File: config.mk
export PLATFORM = asap7
export DESIGN_NAME = arb_32b_8b
export DESIGN_NICKNAME = d
export VERILOG_FILES = /design/src/rtl/arb_32b_8b.sv
export SDC_FILE = /design/constraint.sdc
export NUM_CORES = 1
export LEC_CHECK = 0
export BUFFER_PORTS_ARGS = -buffer_cell BUFx2_ASAP7_75t_R
export CORE_MARGIN = 1
export CORE_UTILIZATION = 50
export CORNER = WC
export CTS_BUF_LIST = BUFx2_ASAP7_75t_R
export DETAILED_ROUTE_END_ITERATION = 10
export MAX_ROUTING_LAYER = M5
export PLACE_DENSITY_LB_ADDON = 0.25
export SLEW_MARGIN = 15
export SYNTH_ARGS = -nofsm -noshare
export SYNTH_HDL_FRONTEND = slang
export SYNTH_SLANG_ARGS = --single-unit
File: constraint.sdc
# times in ps, capacitances in fF
create_clock -name clk_4f -period 393 [get_ports clk_4f]
set_input_delay 58.95 -clock clk_4f [delete_from_list [all_inputs] [get_ports clk_4f]]
set_output_delay 58.95 -clock clk_4f [all_outputs]
set_load 5 [all_outputs]
File: src/rtl/arb_32b_8b.sv
// ---------------------------------------------------------------------------
// arb_32b_8b
//
// Two-requester round-robin scheduler feeding a 32-bit to 8-bit serializer.
// Each requester offers 32-bit words over a valid/ready handshake. The
// arbiter grants the shared byte lane to one requester at a time and sends
// the granted word as four consecutive bytes, MSB first, all on clk_4f.
// A word-start marker (sof_out) and a source tag (src_out) go with every
// byte, so the downstream lane and receiver can frame and demultiplex the
// stream.
//
// Ports
//   clk_4f      in   1   byte-rate clock; all state changes on its rising edge
//   reset_L     in   1   asynchronous, active-low reset
//   data_in_0   in  32   word from requester 0
//   valid_in_0  in   1   requester 0 has a word on data_in_0
//   ready_0     out  1   word on data_in_0 is accepted this cycle (combinational)
//   data_in_1   in  32   word from requester 1
//   valid_in_1  in   1   requester 1 has a word on data_in_1
//   ready_1     out  1   word on data_in_1 is accepted this cycle (combinational)
//   data_out    out  8   serialized byte; IDLE_BYTE whenever valid_out is 0
//   valid_out   out  1   data_out carries a payload byte
//   sof_out     out  1   high with the first (MSB) byte of each word
//   src_out     out  1   index of the requester whose word is being sent
// ---------------------------------------------------------------------------
module arb_32b_8b #(
  parameter logic [7:0] IDLE_BYTE = 8'h00
) (
  input  logic        clk_4f,
  input  logic        reset_L,
  input  logic [31:0] data_in_0,
  input  logic        valid_in_0,
  output logic        ready_0,
  input  logic [31:0] data_in_1,
  input  logic        valid_in_1,
  output logic        ready_1,
  output logic [7:0]  data_out,
  output logic        valid_out,
  output logic        sof_out,
  output logic        src_out
);

  typedef enum logic {
    S_IDLE = 1'b0,
    S_SEND = 1'b1
  } state_t;

  // Registered state
  state_t      r_state;
  logic [1:0]  r_byte_cnt;
  logic        r_prio;
  logic [23:0] r_shift;
  logic [7:0]  r_data_out;
  logic        r_valid_out;
  logic        r_sof_out;
  logic        r_src_out;

  // Next-state values
  state_t      w_state_nxt;
  logic [1:0]  w_byte_cnt_nxt;
  logic        w_prio_nxt;
  logic [23:0] w_shift_nxt;
  logic [7:0]  w_data_out_nxt;
  logic        w_valid_out_nxt;
  logic        w_sof_out_nxt;
  logic        w_src_out_nxt;

  // Arbitration
  logic        w_open;
  logic        w_gnt_0;
  logic        w_gnt_1;
  logic        w_xfer;
  logic [31:0] w_word;

  // A cycle is open when the lane is idle, or when the byte currently on
  // data_out is the last one of its word. Only an open cycle may accept a
  // word, which lets a new word follow the previous one with no gap.
  assign w_open = (r_state == S_IDLE) || (r_byte_cnt == 2'd3);

  // Grant: a lone requester wins outright; on a tie the priority pointer
  // decides. The grant depends only on state, prio and the two valids, never
  // on the data. Both readies are forced low while reset is asserted.
  always_comb begin
    w_gnt_0 = reset_L && w_open && valid_in_0 && (!valid_in_1 || !r_prio);
    w_gnt_1 = reset_L && w_open && valid_in_1 && (!valid_in_0 ||  r_prio);
    w_xfer  = w_gnt_0 || w_gnt_1;
    w_word  = w_gnt_1 ? data_in_1 : data_in_0;
  end

  assign ready_0 = w_gnt_0;
  assign ready_1 = w_gnt_1;

  // Next-state and next-output logic. Everything holds by default. A
  // transfer always wins: it loads a fresh word and puts its MSB on the lane
  // at the same edge as the handshake, even when the previous word is just
  // finishing. r_shift keeps only the three bytes still to be sent, because
  // the MSB goes straight to data_out when the word is accepted.
  always_comb begin
    w_state_nxt     = r_state;
    w_byte_cnt_nxt  = r_byte_cnt;
    w_prio_nxt      = r_prio;
    w_shift_nxt     = r_shift;
    w_data_out_nxt  = r_data_out;
    w_valid_out_nxt = r_valid_out;
    w_sof_out_nxt   = r_sof_out;
    w_src_out_nxt   = r_src_out;

    if (w_xfer) begin
      w_state_nxt     = S_SEND;
      w_byte_cnt_nxt  = 2'd0;
      w_shift_nxt     = w_word[23:0];
      w_data_out_nxt  = w_word[31:24];
      w_valid_out_nxt = 1'b1;
      w_sof_out_nxt   = 1'b1;
      w_src_out_nxt   = w_gnt_1;
      // The requester just served loses the next tie.
      w_prio_nxt      = !w_gnt_1;
    end else if (r_state == S_SEND) begin
      if (r_byte_cnt != 2'd3) begin
        w_data_out_nxt = r_shift[23:16];
        w_shift_nxt    = {r_shift[15:0], 8'h00};
        w_sof_out_nxt  = 1'b0;
        w_byte_cnt_nxt = r_byte_cnt + 2'd1;
      end else begin
        // Word finished with nobody waiting: drop to idle. src_out keeps
        // the last source so the tag does not toggle on idle bytes.
        w_state_nxt     = S_IDLE;
        w_byte_cnt_nxt  = 2'd0;
        w_shift_nxt     = 24'h000000;
        w_data_out_nxt  = IDLE_BYTE;
        w_valid_out_nxt = 1'b0;
        w_sof_out_nxt   = 1'b0;
      end
    end
  end

  // State register. Reset discards any word in flight, so no partial word
  // resumes after reset is released.
  always_ff @(posedge clk_4f or negedge reset_L) begin
    if (!reset_L) begin
      r_state     <= S_IDLE;
      r_byte_cnt  <= 2'd0;
      r_prio      <= 1'b0;
      r_shift     <= 24'h000000;
      r_data_out  <= IDLE_BYTE;
      r_valid_out <= 1'b0;
      r_sof_out   <= 1'b0;
      r_src_out   <= 1'b0;
    end else begin
      r_state     <= w_state_nxt;
      r_byte_cnt  <= w_byte_cnt_nxt;
      r_prio      <= w_prio_nxt;
      r_shift     <= w_shift_nxt;
      r_data_out  <= w_data_out_nxt;
      r_valid_out <= w_valid_out_nxt;
      r_sof_out   <= w_sof_out_nxt;
      r_src_out   <= w_src_out_nxt;
    end
  end

  assign data_out  = r_data_out;
  assign valid_out = r_valid_out;
  assign sof_out   = r_sof_out;
  assign src_out   = r_src_out;

endmodule

==> results of run 1 <==
[what timing repair did]
item | CTS | global route
setup buffers | 10 | 4
gates cloned | 1 | 0
hold endpoints to repair | 1 | 0
endpoints found under the setup margin | 2 | 14
gates resized for setup | 9 | 8
hold buffers | 2 | 0
pin swaps | 4 | 1
[synthesized netlist by cell type (all sizes together)]
| cell | instances | area [µm²] |
|---|---|---|
| XNOR2 | 1 | 0.160 |
| OR3 | 24 | 2.10 |
| OR2 | 1 | 0.0875 |
| NAND2 | 4 | 0.408 |
| AOI21 | 1 | 0.117 |
| TIEHI | 1 | 0.0437 |
| BUF | 33 | 3.41 |
| DFFASRHQN | 39 | 14.8 |
| NOR2 | 4 | 0.525 |
| OR5 | 14 | 1.63 |
| OAI21 | 25 | 2.92 |
| AND2 | 9 | 0.904 |
| AO21 | 52 | 4.55 |
| OA21 | 2 | 0.204 |
| AO221 | 1 | 0.146 |
| OA211 | 34 | 3.97 |
| INV | 25 | 1.09 |
| XOR2 | 1 | 0.160 |
[worst max-delay path, cell delays in order, from the launching register on]
cell and delay (ps):
DFFASRHQNx1 110, NOR2x2 28, OA21x2 46, OA211x2 61, BUFx6f 34
[routing by layer]
metal,routed length [µm],GRT usage (%)
M3,432,19.7
M4,92,2.90
M7,0,-
M2,326,22.6
M5,43,2.94
M6,0,-
[placed cells by master (no fill, tap or decap), drive strengths merged]
cell type	Yosys	routed
AOI21	1	1
NAND2	4	4
XOR2	1	1
AND2	9	10
DFFASRHQN	39	39
XNOR2	1	1
TIEHI	1	39
OA211	34	34
OR2	1	1
OA21	2	2
OR5	14	14
AO221	1	1
OR3	24	24
OAI21	25	25
NOR2	4	4
INV	25	27
BUF	33	114
AO21	52	52
[report_power, final]
group          switching (mW)  total [mW]  leakage (nW)  internal, mW
logic                   0.148       0.282           392         0.134
clock network          0.0302      0.0434          7.07        0.0132
registers              0.0273       0.167          84.6         0.140
[sequential cells by signal, indices dropped and copies added (netlist names)]
signal and cells:
src_out 1, r_state 1, valid_out 1, sof_out 1, r_prio 1, r_byte_cnt 2
r_shift 24, data_out 8
[worst paths after layout]
| check | startpoint | to | slack [ps] | depth (start not counted) |
|---|---|---|---|---|
| max reg2reg | r_prio | r_shift[11] | 10 | 7 |
| max | r_byte_cnt[1] | ready_0 | -27 | 4 |
| min reg2reg | src_out | src_out | 92 | 1 |
| max in group asynchronous | reset_L | r_shift[16] | 283 | 3 |
| min in group asynchronous | reset_L | r_state | 14 | 3 |
| min | data_in_1[7] | r_shift[7] | 8 | 2 |
[area by class of cell]
class | instances | area (µm²)
fillers | 424 | 25.3
multi-input cells | 174 | 18.1
flip-flops and latches | 39 | 14.8
repair buffers | 108 | 8.47
well taps | 62 | 1.81
tie cells | 39 | 1.71
inverters | 25 | 1.11
clock buffers | 6 | 0.437
clock inverters | 2 | 0.117
[logic make-up after synthesis]
kind of cell | after synthesis | share of synthesized area, %
other | 1 | 0.118
xor gates and xnor gates | 2 | 0.862
buffers and inverters | 58 | 12.1
DFF | 39 | 39.7
AOI/OAI and AO/OA | 115 | 32.0
and+or+nand+nor | 56 | 15.2
[per-stage QoR]
step                setup WS (ps)  total power, mW  cells
finish                      -26.6            0.492    455
detailed placement           24.7            0.430    430
floorplan                    11.2            0.418    309
global route                -35.9            0.511    455
global placement             31.2            0.426    430
CTS                         -28.5            0.485    451
==> key figures, run 1 <==
Clock tree
  – # H-tree levels: 2
  – CTS sink count: 39
  – Root buffer cell: BUFx2
  – Clk buf depth: 2
  – Num CTS Buffers: 5
  – Clock-pin slew on the worst setup and hold paths: 55 ps
  – CTS tree: built
  – Clock insertion delay at the later pin of the skew report: 80 ps

Routing
  – DRC Markers: 0
  – Vias: 3108
  – Antenna viol nets, final: 0
  – First-pass DRT Iterations: 3
  – Number of vias per cell: 6.83
  – DR WL/cell: 1.96 µm
  – 1st-iter DRT viols: 67
  – Drt total wl: 894 µm

Critical path
  – Startpoint types: register
  – CP Capture Type: output port
  – Worst EP arrival: 361 ps
  – Worst Path Max Fanout: 3
  – CP Class: reg -> out
  – Req. time, crit path: 334 ps

Cells and area
  – Final Util: 64.8%
  – N_diodes: 0
  – Nets@finish: 460
  – Final instance area: 46.5 µm²
  – Layout cell share with drive strength beyond 1: 43.5%
  – Area added between synthesis and finish: 25.1%

STA
  – Final setup fails: 2
  – Crit share post-route: 107%
  – Setup TNS: -47.1 ps
  – Final worst slack: -26.6 ps
  – Max-Slew Margin vs Limit: 44.3%
  – Hold Fails Final Rpt: 0
  – Final slew viol count: 0
  – Final Skew: 7.57 ps
  – Slew @ Worst Pin: 178 ps
  – Post-layout minimum cycle time: 420 ps
  – Fmax: 2.38 GHz
  – RSZ-0062 raised after global routing: yes
  – Fin Hold WS: 7.81 ps

Floorplanning
  – Initial Util: 51.8%
  – Core Footprint: 71.9 µm²
  – Site Rows: 31
  – Die Area: 113 µm²
  – Chip Height: 10.6 µm
  – IO Count: 81
  – Chip Width: 10.6 µm

Synthesis
  – Mapped Cells: 271
  – Synth Warn #: 1
  – Synthesized flop and latch total: 39
  – Mapped Avg Cell Area: 0.137 µm²
  – Sequential share of the synthesized area: 39.7%
  – Post-synthesis instance area: 37.2 µm²
  – Post-synth cell types: 24

Hold path
  – Hold Crit Class: in -> reg

Status
  – Violated checks: negative setup slack
  – Status: finished, violations left

Placement
  – Dpl cell area: 44.2 µm²
  – Routability cong.: 0.579
  – Port Buffers: 80
  – Hpwl dp: 626 µm

GRT
  – GR Overflow Total: 0
  – First-pass GRT wire length: 1420 µm
  – Pin count of the biggest net entering global routing: 27
  – Vias in the first global route: 2997
  – Overall Global Routing Usage: 12.9%

Power
  – Leakage: 483 nW
  – PD cells: 10600 nW/µm²
  – Peak supply drop: 2.85 mV

Run
  – Max-cap violations: 0
Note: power is estimated with default switching activity, not from simulation.
==> run 2, diff against run 1 <==
==> constraint.sdc (replaced) <==
# times in ps, capacitances in fF
create_clock -name clk_4f -period 338 [get_ports clk_4f]
set_input_delay 50.7 -clock clk_4f [delete_from_list [all_inputs] [get_ports clk_4f]]
set_output_delay 50.7 -clock clk_4f [all_outputs]
set_load 5 [all_outputs]
==> key figures, run 2 (same netlist as run 1, synthesis figures left out) <==
Status
  – Status: finished, violations left
  – Violated checks: negative setup slack

Routing
  – Antenna viol nets, final: 0 (unchanged)
  – Drt total wl: 892 µm (-0.22%)
  – 1st-iter DRT viols: 55 (-18%)
  – Number of vias per cell: 6.83 (about the same)
  – DR WL/cell: 1.93 µm (-1.5%)
  – DRC Markers: 0 (unchanged)
  – Vias: 3148 (+1.3%)
  – First-pass DRT Iterations: 3 (unchanged)

GRT
  – Pin count of the biggest net entering global routing: 27 (unchanged)
  – First-pass GRT wire length: 1400 µm (-1.3%)
  – Overall Global Routing Usage: 12.6% (-0.22 points)
  – Vias in the first global route: 3028 (+1.0%)
  – GR Overflow Total: 0 (unchanged)

Cells and area
  – N_diodes: 0 (unchanged)
  – Fillers: 421 (-0.71%)
  – Number of flip-flops in the largest register: 24 (unchanged)
  – Nets@finish: 466 (+1.3%)
  – Layout cell share with drive strength beyond 1: 44.6% (+1.1 points)
  – Most frequent cells in the layout: BUFx2, AO21x1, DFFASRHQNx1, TIEHIx1, OA211x2
  – Largest Register: r_shift
  – Area added between synthesis and finish: 27.6%
  – Most common cell after layout, fill and taps aside: BUFx2

Critical path
  – Req. time, crit path: 287 ps (-47 ps)
  – Worst Path Max Fanout: 3 (unchanged)
  – Max stage delay on crit path: 108 ps (-2 ps)
  – CP Class: reg -> out
  – CP Buf/Inv Count: 1 (unchanged)
  – CP Capture Type: output port
  – Startpoint types: register
  – CP top delay family: compound AO/OA/AOI/OAI gates
  – CP max stage cell: DFFASRHQNx1
  – Worst EP arrival: 355 ps (-6 ps)
  – Crit-path cells: NOR2x2 -> OA21x2 -> OA211x2 -> BUFx6f

Clock tree
  – Clock-pin slew on the worst setup and hold paths: 57 ps (about the same)
  – Num CTS Buffers: 5 (unchanged)
  – Root buffer cell: BUFx2
  – CTS sink count: 39 (unchanged)
  – CTS tree: built
  – Clock insertion delay at the later pin of the skew report: 78 ps (-2 ps)
  – Clk buf depth: 2 (unchanged)
  – # H-tree levels: 2 (unchanged)

Floorplanning
  – Site Rows: 31 (unchanged)
  – Initial Util: 51.8% (unchanged)
  – Chip Height: 10.6 µm (unchanged)
  – Die Area: 113 µm² (unchanged)
  – Chip Width: 10.6 µm (unchanged)
  – Core Footprint: 71.9 µm² (unchanged)
  – IO Count: 81 (unchanged)

STA
  – Slew @ Worst Pin: 180 ps (+1.63 ps)
  – Final setup fails: 35 (+33)
  – Max-Slew Margin vs Limit: 43.8% (-0.51 points)
  – Final slew viol count: 0 (unchanged)
  – Final worst slack: -67.6 ps (-41.0 ps)
  – Post-layout minimum cycle time: 406 ps
  – Setup TNS: -459 ps (-412 ps)
  – RSZ-0062 raised after global routing: yes
  – Final Skew: 8.16 ps (+0.591 ps)
  – Fmax: 2.47 GHz
  – Crit share post-route: 120%
  – Hold Fails Final Rpt: 0 (unchanged)

Power
  – PD cells: 12400 nW/µm² (+17%)
  – Leakage: 503 nW (+4.1%)
  – Peak supply drop: 4.39 mV (+54%)

Hold path
  – Hold Crit Class: in -> reg

Run
  – Max-cap violations: 0 (unchanged)

Placement
  – Hpwl dp: 631 µm (+0.70%)
  – Pre-CTS setup slack: 1.18 ps (-23.5 ps)
  – Routability cong.: 0.576 (-0.55%)
  – Port Buffers: 80 (unchanged)
==> run 2: metal layers <==
| metal | GRT usage (%) | routed length (µm) | share of wire (%) |
|---|---|---|---|
| M7 | - | 0 | 0 |
| M3 | 19.8 | 436 | 49 |
| M2 | 21.9 | 314 | 35 |
| M5 | 3.25 | 46 | 5.2 |
| M4 | 2.32 | 94 | 11 |
| M6 | - | 0 | 0 |
==> run 2: final cells by class <==
type	count	area, µm²	share of cell area [%]
multi-input cells	175	18.3	38.5
flip-flops and latches	39	14.8	31.1
repair buffers	113	9.24	19.5
well taps	62	1.81	3.81
tie cells	39	1.71	3.59
inverters	25	1.11	2.33
clock buffers	7	0.510	1.07
clock inverters	1	0.0583	0.123
==> run 2: what timing repair did <==
action	CTS	global route
endpoints found under the hold margin	2	1
gates resized for setup	16	5
setup endpoints to repair	2	38
hold buffers	2	1
cloned	0	2
pin swaps	8	2
setup buffers	10	3
==> run 2: worst paths after layout <==
path | from | endpoint | slack (ps) | cells after the start
hold reg to reg | src_out | src_out | 87 | 1
setup reg to reg | r_byte_cnt[0] | r_shift[0] | -21 | 5
setup / recovery | r_byte_cnt[1] | ready_0 | -68 | 4
min in group asynchronous | reset_L | r_shift[19] | 23 | 3
max in group asynchronous | reset_L | r_shift[6] | 236 | 3
hold / removal | data_in_1[30] | data_out[6] | 18 | 3
==> run 2: through the flow <==
stage	std cells	power (mW)	utilization [%]	hold WS (ps)	instance area, µm²
after floorplan	309	0.487	-	22.5	39.0
after global placement	436	0.503	62.3	85.6	44.8
after detailed placement	436	0.509	62.3	86.1	44.8
after CTS	456	0.575	65.2	1.09	46.8
after global routing	461	0.607	66.1	11.8	47.5
final	461	0.587	66.1	18.3	47.5
==> run 2: worst reg2reg max path, delay by kind of cell, from the launching register on <==
| kind | cells | stage delay, ps |
|---|---|---|
| AND/OR/NAND/NOR | 3 | 134 |
| AO/OA/AOI/OAI | 1 | 58 |
| buffers and inverters | 1 | 50 |
| flip-flops | 1 | 116 |
==> run 2: where the power goes <==
group | internal, mW | switching [mW]
combinational | 0.165 | 0.176
sequential | 0.162 | 0.0331
clock | 0.0169 | 0.0337
total | 0.344 | 0.242
==> run 3, diff against run 2 <==
--- a/config.mk
+++ b/config.mk
@@ -7,7 +7,7 @@
 export LEC_CHECK = 0
 export BUFFER_PORTS_ARGS = -buffer_cell BUFx2_ASAP7_75t_R
 export CORE_MARGIN = 1
-export CORE_UTILIZATION = 50
+export CORE_UTILIZATION = 59
 export CORNER = WC
 export CTS_BUF_LIST = BUFx2_ASAP7_75t_R
 export DETAILED_ROUTE_END_ITERATION = 10
==> constraint.sdc (replaced) <==
# times in ps, capacitances in fF
create_clock -name clk_4f -period 500 [get_ports clk_4f]
set_input_delay 75 -clock clk_4f [delete_from_list [all_inputs] [get_ports clk_4f]]
set_output_delay 75 -clock clk_4f [all_outputs]
set_load 5 [all_outputs]
==> key figures, run 3 (same netlist as run 1, synthesis figures left out) <==
Clock tree
  – # H-tree levels: 2 (unchanged)
  – Clock-pin slew on the worst setup and hold paths: 50 ps (-7 ps)
  – Root buffer cell: BUFx2
  – Num CTS Buffers: 5 (unchanged)
  – Post-cts repair resize count: 0 (-16)
  – Clock insertion delay at the later pin of the skew report: 78 ps (about the same)
  – Clk buf depth: 2 (unchanged)
  – CTS tree: built
  – CTS sink count: 39 (unchanged)

GRT
  – Vias in the first global route: 2839 (-6.2%)
  – First-pass GRT wire length: 1300 µm (-7.5%)
  – Pin count of the biggest net entering global routing: 39 (+44%)
  – GR Overflow Total: 0 (unchanged)
  – Overall Global Routing Usage: 13.2% (+0.60 points)

Critical path
  – R2R setup slack: 88 ps (+109 ps)
  – Startpoint types: register
  – Register-to-Register Path Depth: 5 (unchanged)
  – Worst EP arrival: 412 ps (+58 ps)
  – Worst Path Max Fanout: 6 (+3)
  – CP Capture Type: output port
  – CP Class: reg -> out
  – Req. time, crit path: 425 ps (+138 ps)

Power
  – Peak supply drop: 2.67 mV (-39%)
  – Leakage: 434 nW (-14%)
  – PD cells: 8250 nW/µm² (-33%)
  – Final Total Pwr: 0.365 mW (-38%)

STA
  – Slew @ Worst Pin: 153 ps (-26.4 ps)
  – Crit share post-route: 97.5%
  – Fmax: 2.05 GHz
  – Post-layout minimum cycle time: 487 ps
  – Hold Fails Final Rpt: 0 (unchanged)
  – Final Skew: 6.54 ps (-1.62 ps)
  – Max-Slew Margin vs Limit: 52.0% (+8.3 points)
  – Final setup fails: 0 (-100%)
  – Final slew viol count: 0 (unchanged)

Hold path
  – Hold Crit Class: in -> async

Floorplanning
  – IO Count: 81 (unchanged)
  – Initial Util: 60.3% (+8.5 points)
  – Core Footprint: 61.7 µm² (-14%)
  – Site Rows: 29 (-6.5%)
  – Chip Height: 9.94 µm (-6.4%)
  – Die Area: 98.8 µm² (-12%)
  – Chip Width: 9.94 µm (-6.4%)

Placement
  – Dpl cells: 422 (-3.2%)
  – Port Buffers: 80 (unchanged)
  – Hpwl dp: 577 µm (-8.6%)
  – Routability cong.: 0.570 (-1.1%)

Cells and area
  – Final Util: 71.6% (+5.5 points)
  – Most common cell after layout, fill and taps aside: BUFx2
  – Area added between synthesis and finish: 18.8%
  – Final Non-Filler Cells: 430 (-6.7%)
  – N_diodes: 0 (unchanged)
  – Largest Register: r_shift
  – Number of flip-flops in the largest register: 24 (unchanged)
  – Fillers: 366 (-13%)
  – Layout cell share with drive strength beyond 1: 39.8% (-4.8 points)
  – Most frequent cells in the layout: BUFx2, AO21x1, DFFASRHQNx1, TIEHIx1, OA211x2
  – Nets@finish: 441 (-5.4%)
  – Reg area: 14.8 µm² (unchanged)
  – Multi-input logic area: 17.9 µm² (-2.2%)

Status
  – Status: completed

Routing
  – Antenna viol nets, final: 0 (unchanged)
  – DR WL/cell: 1.85 µm (-4.4%)
  – 1st-iter DRT viols: 96 (+75%)
  – Vias: 3025 (-3.9%)
  – Drt total wl: 795 µm (-11%)
  – First-pass DRT Iterations: 4 (+1)
  – DRC Markers: 0 (unchanged)
  – Number of vias per cell: 7.03 (+3.0%)

Run
  – Max-cap violations: 0 (unchanged)
-- run 3: through the flow --
stage	hold slack, ps	TNS (ps)	setup slack (ps)	cell area, µm²
2_1_floorplan	46.8	0	118	38.9
3_3_place_gp	81.8	0	103	43.6
3_5_place_dp	82.0	0	93.8	43.6
4_1_cts	9.17	0	4.16	44.1
5_1_grt	4.99	-0.962	-0.962	44.2
6_report	9.68	0	12.5	44.2
-- run 3: final timing paths --
kind,start,end
min,reset_L,r_byte_cnt[0]
max,r_byte_cnt[1],ready_0
min in group clk_4f,data_in_1[7],r_shift[7]
max in group asynchronous,reset_L,r_shift[6]
min reg2reg,src_out,src_out
max reg2reg,r_state,valid_out
-- run 3: layout make-up --
| type | instances | area share, % |
|---|---|---|
| sequential | 39 | 33.4 |
| inverter | 25 | 2.47 |
| tie | 39 | 3.86 |
| clock buffer | 6 | 0.989 |
| multi-input combinational | 173 | 40.4 |
| timing repair buffer | 90 | 15.0 |
| tap | 58 | 3.83 |
-- run 3: power breakdown --
part / switching, mW / internal (mW) / total [mW]
clock: 0.0216 / 0.00956 / 0.0312
combinational: 0.109 / 0.0921 / 0.202
sequential: 0.0216 / 0.110 / 0.132
-- run 3: critical path: stages, from the launching register on --
cell and delay (ps):
DFFASRHQNx1 119, NOR2x2 44, OA21x2 55, OA211x2 67
BUFx2 48
-- run 3: timing repair --
item | CTS | global route
endpoints found under the hold margin | 6 | 0
hold buffers | 1 | 0
endpoints found under the setup margin | 0 | 1
setup buffers | 0 | 1
-- run 3: layer usage --
layer | up-vias | wire length [µm] | GRT usage, %
M4 | 56 | 99 | 3.52
M7 | - | 0 | -
M2 | 1593 | 279 | 23.1
M1 | 1133 | - | -
M5 | 0 | 39 | 3.41
M6 | 0 | 0 | -
M3 | 243 | 377 | 19.8
